## src/rtl/rx_frame_fsm_pkg.sv

```systemverilog
// Shared types and constants for the UART receive frame FSM.
package rx_frame_fsm_pkg;

  typedef enum logic [2:0] {
    ST_IDLE   = 3'd0,
    ST_START  = 3'd1,
    ST_DATA   = 3'd2,
    ST_PARITY = 3'd3,
    ST_STOP   = 3'd4
  } state_t;

  localparam int PRESCALE_8     = 8;
  localparam int PRESCALE_16    = 16;
  localparam int PRESCALE_32    = 32;
  localparam int DATA_WIDTH_DEF = 8;

  function automatic logic maj3(input logic a, input logic b, input logic c);
    return (a & b) | (a & c) | (b & c);
  endfunction

  function automatic logic is_legal_prescale(input int p);
    return (p == PRESCALE_8) || (p == PRESCALE_16) || (p == PRESCALE_32);
  endfunction

endpackage

```

## src/rtl/rx_edge_bit_counter.sv

```systemverilog
// Oversampling edge counter, bit counter and 3-sample majority voter.
module rx_edge_bit_counter
  import rx_frame_fsm_pkg::*;
#(
  parameter int DATA_WIDTH = DATA_WIDTH_DEF,
  parameter int PRESCALE_W = 6,
  localparam int BCW = (DATA_WIDTH > 1) ? $clog2(DATA_WIDTH) : 1
) (
  input  logic                  CLK,
  input  logic                  RST,
  input  logic                  cnt_clr,
  input  logic                  bit_en,
  input  logic                  rx_in,
  input  logic [PRESCALE_W-1:0] prescale,
  output logic [BCW-1:0]        bit_cnt,
  output logic                  bit_done,
  output logic                  smp_vld,
  output logic                  smp_bit
);

  logic [PRESCALE_W-1:0] edge_cnt_q, edge_cnt_d, half;
  logic [BCW-1:0]        bit_cnt_q, bit_cnt_d;
  logic                  s0_q, s0_d, s1_q, s1_d;

  assign half     = prescale >> 1;
  assign bit_done = (edge_cnt_q == prescale - PRESCALE_W'(1));
  // third sample is taken live, so the vote resolves at P/2+1
  assign smp_vld  = (edge_cnt_q == half + PRESCALE_W'(1));
  assign smp_bit  = maj3(s0_q, s1_q, rx_in);
  assign bit_cnt  = bit_cnt_q;

  always_comb begin
    edge_cnt_d = edge_cnt_q + PRESCALE_W'(1);
    if (cnt_clr || bit_done) edge_cnt_d = '0;
    bit_cnt_d = bit_cnt_q;
    if (!bit_en)
      bit_cnt_d = '0;
    else if (bit_done)
      bit_cnt_d = (bit_cnt_q == BCW'(DATA_WIDTH - 1)) ? '0 : bit_cnt_q + BCW'(1);
    s0_d = (edge_cnt_q == half - PRESCALE_W'(1)) ? rx_in : s0_q;
    s1_d = (edge_cnt_q == half) ? rx_in : s1_q;
  end

  always_ff @(posedge CLK or posedge RST) begin
    if (RST) begin
      edge_cnt_q <= '0;
      bit_cnt_q  <= '0;
      s0_q       <= 1'b0;
      s1_q       <= 1'b0;
    end else begin
      edge_cnt_q <= edge_cnt_d;
      bit_cnt_q  <= bit_cnt_d;
      s0_q       <= s0_d;
      s1_q       <= s1_d;
    end
  end

endmodule

```

## src/rtl/rx_frame_fsm.sv

```systemverilog
// UART receive frame FSM: start/data/parity/stop sequencing and shift register.
// Define UART_RX_STRT_CHK_EN to reject start bits whose majority sample is 1.
module rx_frame_fsm
  import rx_frame_fsm_pkg::*;
#(
  parameter int DATA_WIDTH = DATA_WIDTH_DEF,
  parameter int PRESCALE_W = 6
) (
  input  logic                  CLK,
  input  logic                  RST,
  input  logic                  RX_IN,
  input  logic                  PAR_EN,
  input  logic                  PAR_TYP,
  input  logic [PRESCALE_W-1:0] Prescale,
  input  logic                  par_err,
  output logic                  par_chk_en,
  output logic                  odd_number_flag,
  output logic                  par_typ_q,
  output logic [DATA_WIDTH-1:0] P_DATA,
  output logic                  data_valid,
  output logic                  par_err_o,
  output logic                  stp_err,
  output logic                  strt_glitch
);

  localparam int BCW = (DATA_WIDTH > 1) ? $clog2(DATA_WIDTH) : 1;

  state_t                state_q, state_d;
  logic [DATA_WIDTH-1:0] p_data_q, p_data_d;
  logic                  odd_q, odd_d, par_en_q, par_en_d, par_typ_d;
  logic                  smp_q, smp_d, par_cap_q, par_cap_d, par_err_o_q, par_err_o_d;
  logic                  start_entry, stop_end, bit_done, smp_vld, smp_bit;
  logic [BCW-1:0]        bit_cnt;

  assign start_entry = (state_q == ST_IDLE) && !RX_IN;

  rx_edge_bit_counter #(.DATA_WIDTH(DATA_WIDTH), .PRESCALE_W(PRESCALE_W)) u_cnt (
    .CLK      (CLK),
    .RST      (RST),
    .cnt_clr  (state_q == ST_IDLE),
    .bit_en   (state_q == ST_DATA),
    .rx_in    (RX_IN),
    .prescale (Prescale),
    .bit_cnt  (bit_cnt),
    .bit_done (bit_done),
    .smp_vld  (smp_vld),
    .smp_bit  (smp_bit)
  );

  always_ff @(posedge CLK or posedge RST) begin
    if (RST) state_q <= ST_IDLE;
    else     state_q <= state_d;
  end

  always_comb begin
    state_d = state_q;
    case (state_q)
      ST_IDLE:   if (!RX_IN) state_d = ST_START;
      ST_START:  if (bit_done) begin
`ifdef UART_RX_STRT_CHK_EN
        state_d = smp_q ? ST_IDLE : ST_DATA;
`else
        state_d = ST_DATA;
`endif
      end
      ST_DATA:   if (bit_done && bit_cnt == BCW'(DATA_WIDTH - 1))
                   state_d = par_en_q ? ST_PARITY : ST_STOP;
      ST_PARITY: if (bit_done) state_d = ST_STOP;
      ST_STOP:   if (bit_done) state_d = ST_IDLE;
      default:   state_d = ST_IDLE;
    endcase
  end

  always_comb begin
    par_chk_en = (state_q == ST_PARITY) && bit_done;
    stop_end   = (state_q == ST_STOP) && bit_done;
    stp_err    = stop_end && !smp_q;
    data_valid = stop_end && smp_q && !par_cap_q;
`ifdef UART_RX_STRT_CHK_EN
    strt_glitch = (state_q == ST_START) && bit_done && smp_q;
`else
    strt_glitch = 1'b0;
`endif
  end

  // smp_q holds the most recent voted bit; START and STOP decide on it at bit end
  always_comb begin
    p_data_d    = p_data_q;
    odd_d       = odd_q;
    par_en_d    = par_en_q;
    par_typ_d   = par_typ_q;
    par_cap_d   = par_cap_q;
    smp_d       = smp_vld ? smp_bit : smp_q;
    par_err_o_d = par_chk_en && par_err;
    if (start_entry) begin
      p_data_d  = '0;
      odd_d     = 1'b0;
      par_en_d  = PAR_EN;
      par_typ_d = PAR_TYP;
      par_cap_d = 1'b0;
    end
    if (smp_vld && state_q == ST_DATA) begin
      p_data_d = {smp_bit, p_data_q[DATA_WIDTH-1:1]};
      odd_d    = odd_q ^ smp_bit;
    end
    if (smp_vld && state_q == ST_PARITY) odd_d = odd_q ^ smp_bit;
    if (par_chk_en) par_cap_d = par_err;
  end

  always_ff @(posedge CLK or posedge RST) begin
    if (RST) begin
      p_data_q    <= '0;
      odd_q       <= 1'b0;
      par_en_q    <= 1'b0;
      par_typ_q   <= 1'b0;
      par_cap_q   <= 1'b0;
      smp_q       <= 1'b0;
      par_err_o_q <= 1'b0;
    end else begin
      p_data_q    <= p_data_d;
      odd_q       <= odd_d;
      par_en_q    <= par_en_d;
      par_typ_q   <= par_typ_d;
      par_cap_q   <= par_cap_d;
      smp_q       <= smp_d;
      par_err_o_q <= par_err_o_d;
    end
  end

  assign P_DATA          = p_data_q;
  assign odd_number_flag = odd_q;
  assign par_err_o       = par_err_o_q;

endmodule

```

## config.mk

```make
export PLATFORM = ihp-sg13g2
export DESIGN_NAME = rx_frame_fsm
export DESIGN_NICKNAME = d
export VERILOG_FILES = /design/src/rtl/rx_frame_fsm_pkg.sv /design/src/rtl/rx_edge_bit_counter.sv /design/src/rtl/rx_frame_fsm.sv
export SDC_FILE = /design/constraint.sdc
export NUM_CORES = 1
export LEC_CHECK = 0
export ABC_CLOCK_PERIOD_IN_PS = 4200
export BUFFER_PORTS_ARGS = -buffer_cell sg13g2_buf_4
export CORE_MARGIN = 24
export CORE_UTILIZATION = 36
export CTS_BUF_LIST = sg13g2_buf_8 sg13g2_buf_16
export CTS_CLUSTER_DIAMETER = 60
export DETAILED_ROUTE_END_ITERATION = 10
export GPL_ROUTABILITY_DRIVEN = 0
export SLEW_MARGIN = 40
export SYNTH_ARGS = -nofsm -noshare
export SYNTH_HDL_FRONTEND = slang
export SYNTH_HIERARCHICAL = 1
export SYNTH_SLANG_ARGS = --single-unit
```

## constraint.sdc

```tcl
create_clock -name CLK -period 4.2 [get_ports CLK]
set_input_delay 0.84 -clock CLK [delete_from_list [all_inputs] [get_ports CLK]]
set_output_delay 0.84 -clock CLK [all_outputs]
set_load 0.02 [all_outputs]
```

**Yosys cells after proc, flatten, opt, wreduce, memory -nomap -nowiden**

Cells that the tools add are included.

- Add/sub/neg operators: 5
- Equality and inequality tests: 15
- Multiplexer cells: 17
- Bitwise logic cells: 6
- Reduce and logical (&&, ||, !) cells: 19

Operators with widths:

| operator | number |
|---|---|
| $mux 3 | 9 |
| $eq 6x6->1 | 3 |
| $mux 8 | 2 |
| $pmux 3 s5 | 1 |
| $ne 2x2->1 const B | 6 |
| $logic_and 1x1->1 | 10 |
| $add 5x1->6 const B | 1 |
| $add 6x1->6 const B | 1 |
| $eq 3x2->1 const B | 2 |
| $eq 3x3->1 const B | 2 |
| $eq 6x5->1 | 1 |
| $mux 6 | 1 |
| $sub 5x1->6 const B | 1 |
| $sub 6x1->6 const B | 1 |
| $reduce_and 5->1 | 1 |
| $mux 1 | 4 |
| $reduce_bool 2->1 | 2 |
| $add 3x1->3 const B | 1 |
| $and 1x1->1 | 3 |
| $eq 3x1->1 const B | 1 |
| $logic_not 1->1 | 3 |
| $logic_not 3->1 | 1 |
| $reduce_bool 3->1 | 1 |
| $or 1x1->1 | 2 |
| other kinds (2) | 2 |

- Register bits after elaboration: 28
- Output and inout bits: 15

**Depth between registers and ports, before layout**

Gate-level depths: netlist of the first run.

- Depth in word-level cells: 6
- Gate-level depth with buffers: 10
- Depth with buffers taken out: 8

**Modules after synthesis**

Netlist of the first run, hierarchy kept.

By module, submodules not included:

| module | times used | cells each | area an instance (um^2) | sequential area each (um^2) |
|---|---|---|---|---|
| rx_edge_bit_counter | 1 | 112 | 1,649.2 | 538.9 |
| rx_frame_fsm | 1 | 92 | 1,544.0 | 832.8 |

**Worst setup path after synthesis of the first run**

OpenSTA, ideal clock, no wires.

- Path kind: input to output
- Start point: input Prescale[2]
- End point: output data_valid
- Arrival time: 2.026 ns
- Data required time: 3.360 ns
- Slack: 1.334 ns
- Cell stages on the path: 7
- Path buffers: 1
- Path through: buf_8 > or4_1 > o21ai_1 > nand4_1 > nor2_1 > nand3_1 > nor3_1

- Longest elaborated chain between the ends: 5

RTL lines:

| what | line | source |
|---|---|---|
| from (decl) | rx_frame_fsm.sv:14 | `input logic [PRESCALE_W-1:0] Prescale,` |
| $sub 6x1->6 | rx_edge_bit_counter.sv:26 | `assign bit_done = (edge_cnt_q == prescale - PRESCALE_W'(1));` |
| $eq 6x6->1 | rx_edge_bit_counter.sv:26 |  |
| via bit_done | rx_frame_fsm.sv:32 | `logic start_entry, stop_end, bit_done, smp_vld, smp_bit;` |
| $logic_and 1x1->1 | rx_frame_fsm.sv:76 | `stop_end = (state_q == ST_STOP) && bit_done;` |
| $logic_and 1x1->1 (2 in series) | rx_frame_fsm.sv:78 | `data_valid = stop_end && smp_q && !par_cap_q;` |
| to (decl) | rx_frame_fsm.sv:20 | `output logic data_valid,` |

The timed path passes the listed nets, and every way through them passes these cells.

**Worst setup path in the final report of the first run**

Same ends and word-level chain as after synthesis.

==> results of run 1 <==
## through the flow
step                      worst slack, ns  instance area, sq um
after floorplan                      1.33                  3190
after global placement               1.09                  3510
after detailed placement             1.08                  3510
after CTS                            1.07                  3630
after global routing                0.930                  3630
final                                1.10                  3630
## state kept, by name, summed over array words and instances (netlist names)
signal and flops:
P_DATA 8, par_cap_q 1, par_en_q 1, u_cnt/bit_cnt 3
odd_number_flag 1, u_cnt/s0_q 1, u_cnt/s1_q 1, par_typ_q 1
state_q 3, u_cnt/edge_cnt_q 6, smp_q 1, par_err_o 1
## worst max-delay path by stage
stage                 from    endpoint  slack (ns)
2_1_floorplan  Prescale[2]  data_valid        1.33
3_3_place_gp   Prescale[2]  data_valid        1.09
3_5_place_dp   Prescale[2]  data_valid        1.08
4_1_cts        Prescale[2]  data_valid        1.07
5_1_grt        Prescale[2]  data_valid        0.93
6_report       Prescale[2]  data_valid        1.10
## power groups by stage
stage               registers [mW]  logic (mW)  clock network (mW)
floorplan                    0.479       0.178                   0
global placement             0.487       0.223                   0
detailed placement           0.488       0.225                   0
CTS                          0.484       0.226               0.153
global route                 0.493       0.256               0.162
finish                       0.484       0.223               0.148
## worst reg2reg max path, stage by stage (launching register included)
cell	delay [ns]
dfrbpq_1	0.23
xor2_1	0.17
or3_2	0.12
nand4_1	0.22
nor2_1	0.31
inv_1	0.14
nor3_2	0.15
mux2_1	0.19
## cell usage in the layout (no fill, tap or decap), types with 3 or more instances in the layout
cell type | Yosys | layout
o21ai_1 | 14 | 14
nand3_1 | 3 | 3
and2_1 | 8 | 8
dfrbpq_1 | 28 | 28
a22oi_1 | 3 | 3
nor2_1 | 19 | 19
a21oi_1 | 6 | 6
nand2b_1 | 4 | 4
buf_4 | 0 | 25
xnor2_1 | 10 | 10
a221oi_1 | 3 | 3
xor2_1 | 6 | 6
buf_1 | 3 | 9
nand2_1 | 10 | 10
nand4_1 | 11 | 11
inv_1 | 21 | 21
nor2b_1 | 12 | 12
nor4_1 | 6 | 6
buf_8 | 3 | 5
mux2_1 | 12 | 12
nor3_1 | 5 | 5
## cells by family after synthesis
family	after synthesis	synth area share
flip-flops	28	0.430
AND/OR/NAND/NOR	90	0.268
XOR/XNOR	16	0.0727
buffers and inverters	29	0.0705
AO/OA/AOI/OAI	28	0.0886
multiplexers	12	0.0682
other	1	0.00227
## metal layers
layer	GRT usage	part of all wire
Metal5	0	0
Metal3	0.0653	0.48
Metal2	0.0892	0.52
Metal4	0	0.0063
## cell type report
cell class                 count  area (sq um)
multi-input combinational    146          1590
clock buffer                   5           118
fill                         540          4910
tie                            1          7.26
timing repair buffer          34           428
inverter                      21           114
sequential                    28          1370
## cells in the mapped netlist
library cell	n
dfrbpq_1	28
inv_1	21
nor2_1	19
o21ai_1	14
mux2_1	12
nor2b_1	12
nand4_1	11
nand2_1	10
xnor2_1	10
and2_1	8
a21oi_1	6
nor4_1	6
xor2_1	6
nor3_1	5
nand2b_1	4
a221oi_1	3
a22oi_1	3
buf_1	3
buf_8	3
nand3_1	3
a21o_1	2
and4_1	2
buf_2	2
nor3_2	2
or2_1	2
or4_1	2
nand3b_1	1
nor4_2	1
or3_1	1
or3_2	1
tielo	1
==> results.toml, run 1 <==
[die]
die_width_microns = 142
num_tap_cells = 0
rows = 24
start_util = 0.374
fp.coreArea_sq_mm = 0.00853
boundaryPins = 27
dieArea_sq_mm = 0.0202
die_h_microns = 142

[timing]
report.final.hold_viol_count = 0
finalSetupViolations = 0
holdWs_ns = 0.306
slew_violations = 0
fin_setup_tns_ns = 0
maxSlewHeadroom = 0.866
tightest_slew_ns = 0.335
fanout_violations = 0
fmaxAchievable_mhz = 322
final.period_utilization = 0.738
fin_skew_ns = 0.00241
min_period_ns = 3.10
rsz0062_at_grt = "no"

[critical_path]
worst-path-stages = 9
reg2reg_depth = 7
worstSetupPathType = "input pin to output port"
worstPathRequired_ns = 3.36
critical_path.cell_chain = "buf_4 -> buf_1 -> nor3_1 -> xnor2_1 -> nand4_1 -> nor2_1 -> nand3_1 -> nor3_1 -> buf_4"
r2r-end = "par_cap_q"
reg2reg_slack_ns = 2.55
cp_top_family = "simple AND/OR/NAND/NOR gates"
worst-path-buf-inv = 3
arrival_ns = 2.26
crit_path_start_kind = "input pin"
r2r_start = "u_cnt/edge_cnt_q[5]"
cp_max_fo = 8
end_kind = "output port"
critPathMaxStageDelay_ns = 0.31
cp_slowest_cell = "nor2_1"

[power]
p_sw_mw = 0.223
irDropWorstVdd_mv = 1.18
powerDensity_mw_per_mm2 = 236
seqPwrFrac = 0.566
power_frac_comb = 0.261
p_int_mw = 0.632
sw_frac_of_total = 0.261
pwr-share-clk = 0.173
cellLeakagePower_nw = 324
p_total_mw = 0.855

[logic_synthesis]
synth-seq-area-share = 0.430
syn_area_sq_mm = 0.00319
yosysWarnings = 4
syn_inst = 204
synth.distinct_cells = 31
synth_area_per_cell_sq_um = 15.7
yosysTopAreaCell = "dfrbpq_1"
ys_ff_latch = 28
synth_area_leaders = "dfrbpq_1 (43%), mux2_1 (6.8%), xnor2_1 (4.5%)"
syn_nets = 216
yosys.area.top_type_share = 0.430

[detailed_routing]
drt-pass1-iter-count = 4
drt-initial-drc-count = 87
wl_metal4_microns = 33
via_count = 1384
wl_metal3_microns = 2500
drt-total-wl_microns = 5230
wl_per_cell_microns = 22.2
wirelength_metal2_microns = 2700
via_per_inst = 5.89
drtAntennaViolNets = 0
drc = 0

[status]
outcome = "complete, no violations"

[min_path]
min_to = "P_DATA[0]"
hold_class = "flop to flop"
whs_path_depth = 2
hold_start = "P_DATA[0]"

[global_route]
antenna_found_initial = 0
gr-total-overflow = 0
grt_max_degree = 9
grtUsageTotal = 0.0380
grt_pass1_wl_microns = 8970
grt_pass1_vias = 1461

[cts]
htreeDepth = 2
cts_tree = "built"
cts.path.max_buffers = 2
clk_pin_slew_ns = 0.03
cts-resized-gates = 0
cts_setup_buffers = 0
cts_buffers = 5
cts_sinks = 28
cts-root-buf = "buf_8"
hold_buffers = 0
clk-insertion-delay-late_ns = 0.14

[placed_design]
post-dp-hpwl_microns = 4220
portBuffers = 25
placed_cells = 230

[finish]
post-route-util = 0.425
fin_cells = 235
drive_gt1_frac = 0.145
n_antenna_cell = 0
num-nets-final = 249
area_growth_pct = 13.6

[job]
maxCapViolCount = 0
No activity file was read; power rests on OpenSTA's default activity.
==> inputs of run 2 (changes only) <==
--- a/config.mk
+++ b/config.mk
@@ -5,7 +5,7 @@
 export SDC_FILE = /design/constraint.sdc
 export NUM_CORES = 1
 export LEC_CHECK = 0
-export ABC_CLOCK_PERIOD_IN_PS = 4200
+export ABC_CLOCK_PERIOD_IN_PS = 2900
 export BUFFER_PORTS_ARGS = -buffer_cell sg13g2_buf_4
 export CORE_MARGIN = 24
 export CORE_UTILIZATION = 36
==> constraint.sdc (replaced) <==
create_clock -name CLK -period 2.9 [get_ports CLK]
set_input_delay 0.58 -clock CLK [delete_from_list [all_inputs] [get_ports CLK]]
set_output_delay 0.58 -clock CLK [all_outputs]
set_load 0.02 [all_outputs]
==> run 2 against run 1 <==
Against the previous run:
- sequential cell count unchanged
- worst hold slack lost 0.0048 ns
- critical path type unchanged
- design area is 0.20% higher
- cell count increased by 0.43%
- critical endpoint unchanged
- global-route usage about the same
- non-clock buffer count rose by 1
- combinational power rose by 47%
==> results.toml, run 2 (same netlist as run 1, synthesis figures left out) <==
[cts]
clk-insertion-delay-late_ns = 0.14
cts.path.max_buffers = 2
cts_setup_buffers = 0
htreeDepth = 2
cts-root-buf = "buf_8"
cts_sinks = 28
cts-resized-gates = 0
hold_buffers = 0
cts_buffers = 5
cts_tree = "built"
clk_pin_slew_ns = 0.03

[finish]
drive_gt1_frac = 0.144
mostFrequentLayoutCell = "dfrbpq_1"
n_antenna_cell = 0
most-common-layout-cells = "dfrbpq_1 (28), buf_4 (25), inv_1 (21), nor2_1 (19), o21ai_1 (14)"
finalInstanceArea_sq_mm = 0.00364
post-route-util = 0.426
num-nets-final = 250
area_growth_pct = 13.9
largest_reg_flops = 8
fin_cells = 236

[critical_path]
cp_slowest_cell = "nand4_1"
cp_max_fo = 8
reg2reg_depth = 8
r2r_start = "u_cnt/edge_cnt_q[5]"
cp_top_family = "simple AND/OR/NAND/NOR gates"
worstSetupPathType = "input pin to output port"
end_kind = "output port"
endpoint = "data_valid"
r2r-end = "state_q[0]"
critical_path.cell_chain = "buf_4 -> buf_1 -> nor3_1 -> xnor2_1 -> nand4_1 -> nor2_1 -> nand3_1 -> nor3_1 -> buf_4"
worst-path-buf-inv = 3
cp-startpoint = "Prescale[2]"
crit_path_start_kind = "input pin"
worst-path-stages = 9
arrival_ns = 1.88
critPathMaxStageDelay_ns = 0.25
reg2reg_slack_ns = 1.31
worstPathRequired_ns = 2.32

[global_route]
grtUsageTotal = 0.0377
grt_pass1_vias = 1498
grt_max_degree = 9
gr-total-overflow = 0
antenna_found_initial = 0
grt_pass1_wl_microns = 8910

[detailed_routing]
via_count = 1421
wl_metal4_microns = 23
drt-initial-drc-count = 78
top_layer = "Metal4"
drt-pass1-iter-count = 4
drt-total-wl_microns = 5410
drc = 0
drtAntennaViolNets = 0
wl_per_cell_microns = 22.9
wirelength_metal2_microns = 2870
wl_metal3_microns = 2520
via_per_inst = 6.02

[power]
irDropWorstVdd_mv = 1.25
sw_frac_of_total = 0.262
seqPwrFrac = 0.566
power_frac_comb = 0.264
p_sw_mw = 0.326
pwr-share-clk = 0.170
cellLeakagePower_nw = 321
powerDensity_mw_per_mm2 = 341
p_int_mw = 0.915

[timing]
maxSlewHeadroom = 0.865
slew_violations = 0
min_period_ns = 2.46
report.final.hold_viol_count = 0
fin_setup_tns_ns = 0
tightest_slew_ns = 0.338
final.period_utilization = 0.849
rsz0062_at_grt = "no"
fmaxAchievable_mhz = 406
fin_skew_ns = 0.00327
finalSetupViolations = 0
setup_slack_ns = 0.437
fanout_violations = 0

[min_path]
hold_class = "flop to flop"

[die]
die_h_microns = 142
boundaryPins = 27
die_width_microns = 142
start_util = 0.374
fp.coreArea_sq_mm = 0.00853
dieArea_sq_mm = 0.0202
rows = 24
num_tap_cells = 0

[job]
maxCapViolCount = 0

[status]
outcome = "complete, no violations"

[placed_design]
post-dp-hpwl_microns = 4350
placed_cells = 231
dpl_cell_area_sq_mm = 0.00352
place_ws_ns = 0.412
portBuffers = 25
==> run 2: power groups by stage <==
| stage | Combinational, mW | Sequential (mW) | Clock, mW |
|---|---|---|---|
| floorplan | 0.257 | 0.694 | 0 |
| global placement | 0.323 | 0.704 | 0 |
| detailed placement | 0.328 | 0.707 | 0 |
| CTS | 0.331 | 0.703 | 0.214 |
| global route | 0.368 | 0.713 | 0.226 |
| finish | 0.328 | 0.702 | 0.211 |
==> run 2: worst min-delay path by stage <==
stage,startpoint,endpoint,slack [ns],cells after the start
after global routing,P_DATA[0],P_DATA[0],0.33,2
after detailed placement,P_DATA[0],P_DATA[0],0.30,2
after floorplan,par_en_q,par_en_q,0.30,2
after CTS,P_DATA[0],P_DATA[0],0.31,2
final,P_DATA[0],P_DATA[0],0.30,2
after global placement,P_DATA[0],P_DATA[0],0.30,2
==> run 2: area by class of cell <==
class,instances,area [sq um]
Fill cell,547,4900
Multi-Input combinational cell,146,1590
Sequential cell,28,1370
Timing Repair Buffer,35,435
Clock buffer,5,118
Inverter,21,114
Tie cell,1,7.26
==> run 2: worst reg2reg max path: cells and delay by family (launching register included) <==
| family | cells | stage delay, ns |
|---|---|---|
| XOR/XNOR | 1 | 0.18 |
| AND/OR/NAND/NOR | 5 | 0.82 |
| flip-flops | 1 | 0.23 |
| buffers and inverters | 1 | 0.17 |
| AO/OA/AOI/OAI | 1 | 0.07 |
==> run 2: layer usage <==
layer | up-vias | global-route usage
Metal2 | 623 | 0.0885
Metal1 | 787 | -
Metal3 | 11 | 0.0648
Metal4 | 0 | 0
Metal5 | - | 0
==> run 2: per-stage QoR <==
| step | hold WS [ns] | power [mW] |
|---|---|---|
| 6_report | 0.301 | 1.24 |
| 5_1_grt | 0.330 | 1.31 |
| 4_1_cts | 0.306 | 1.25 |
| 3_5_place_dp | 0.297 | 1.04 |
| 3_3_place_gp | 0.298 | 1.03 |
| 2_1_floorplan | 0.298 | 0.952 |
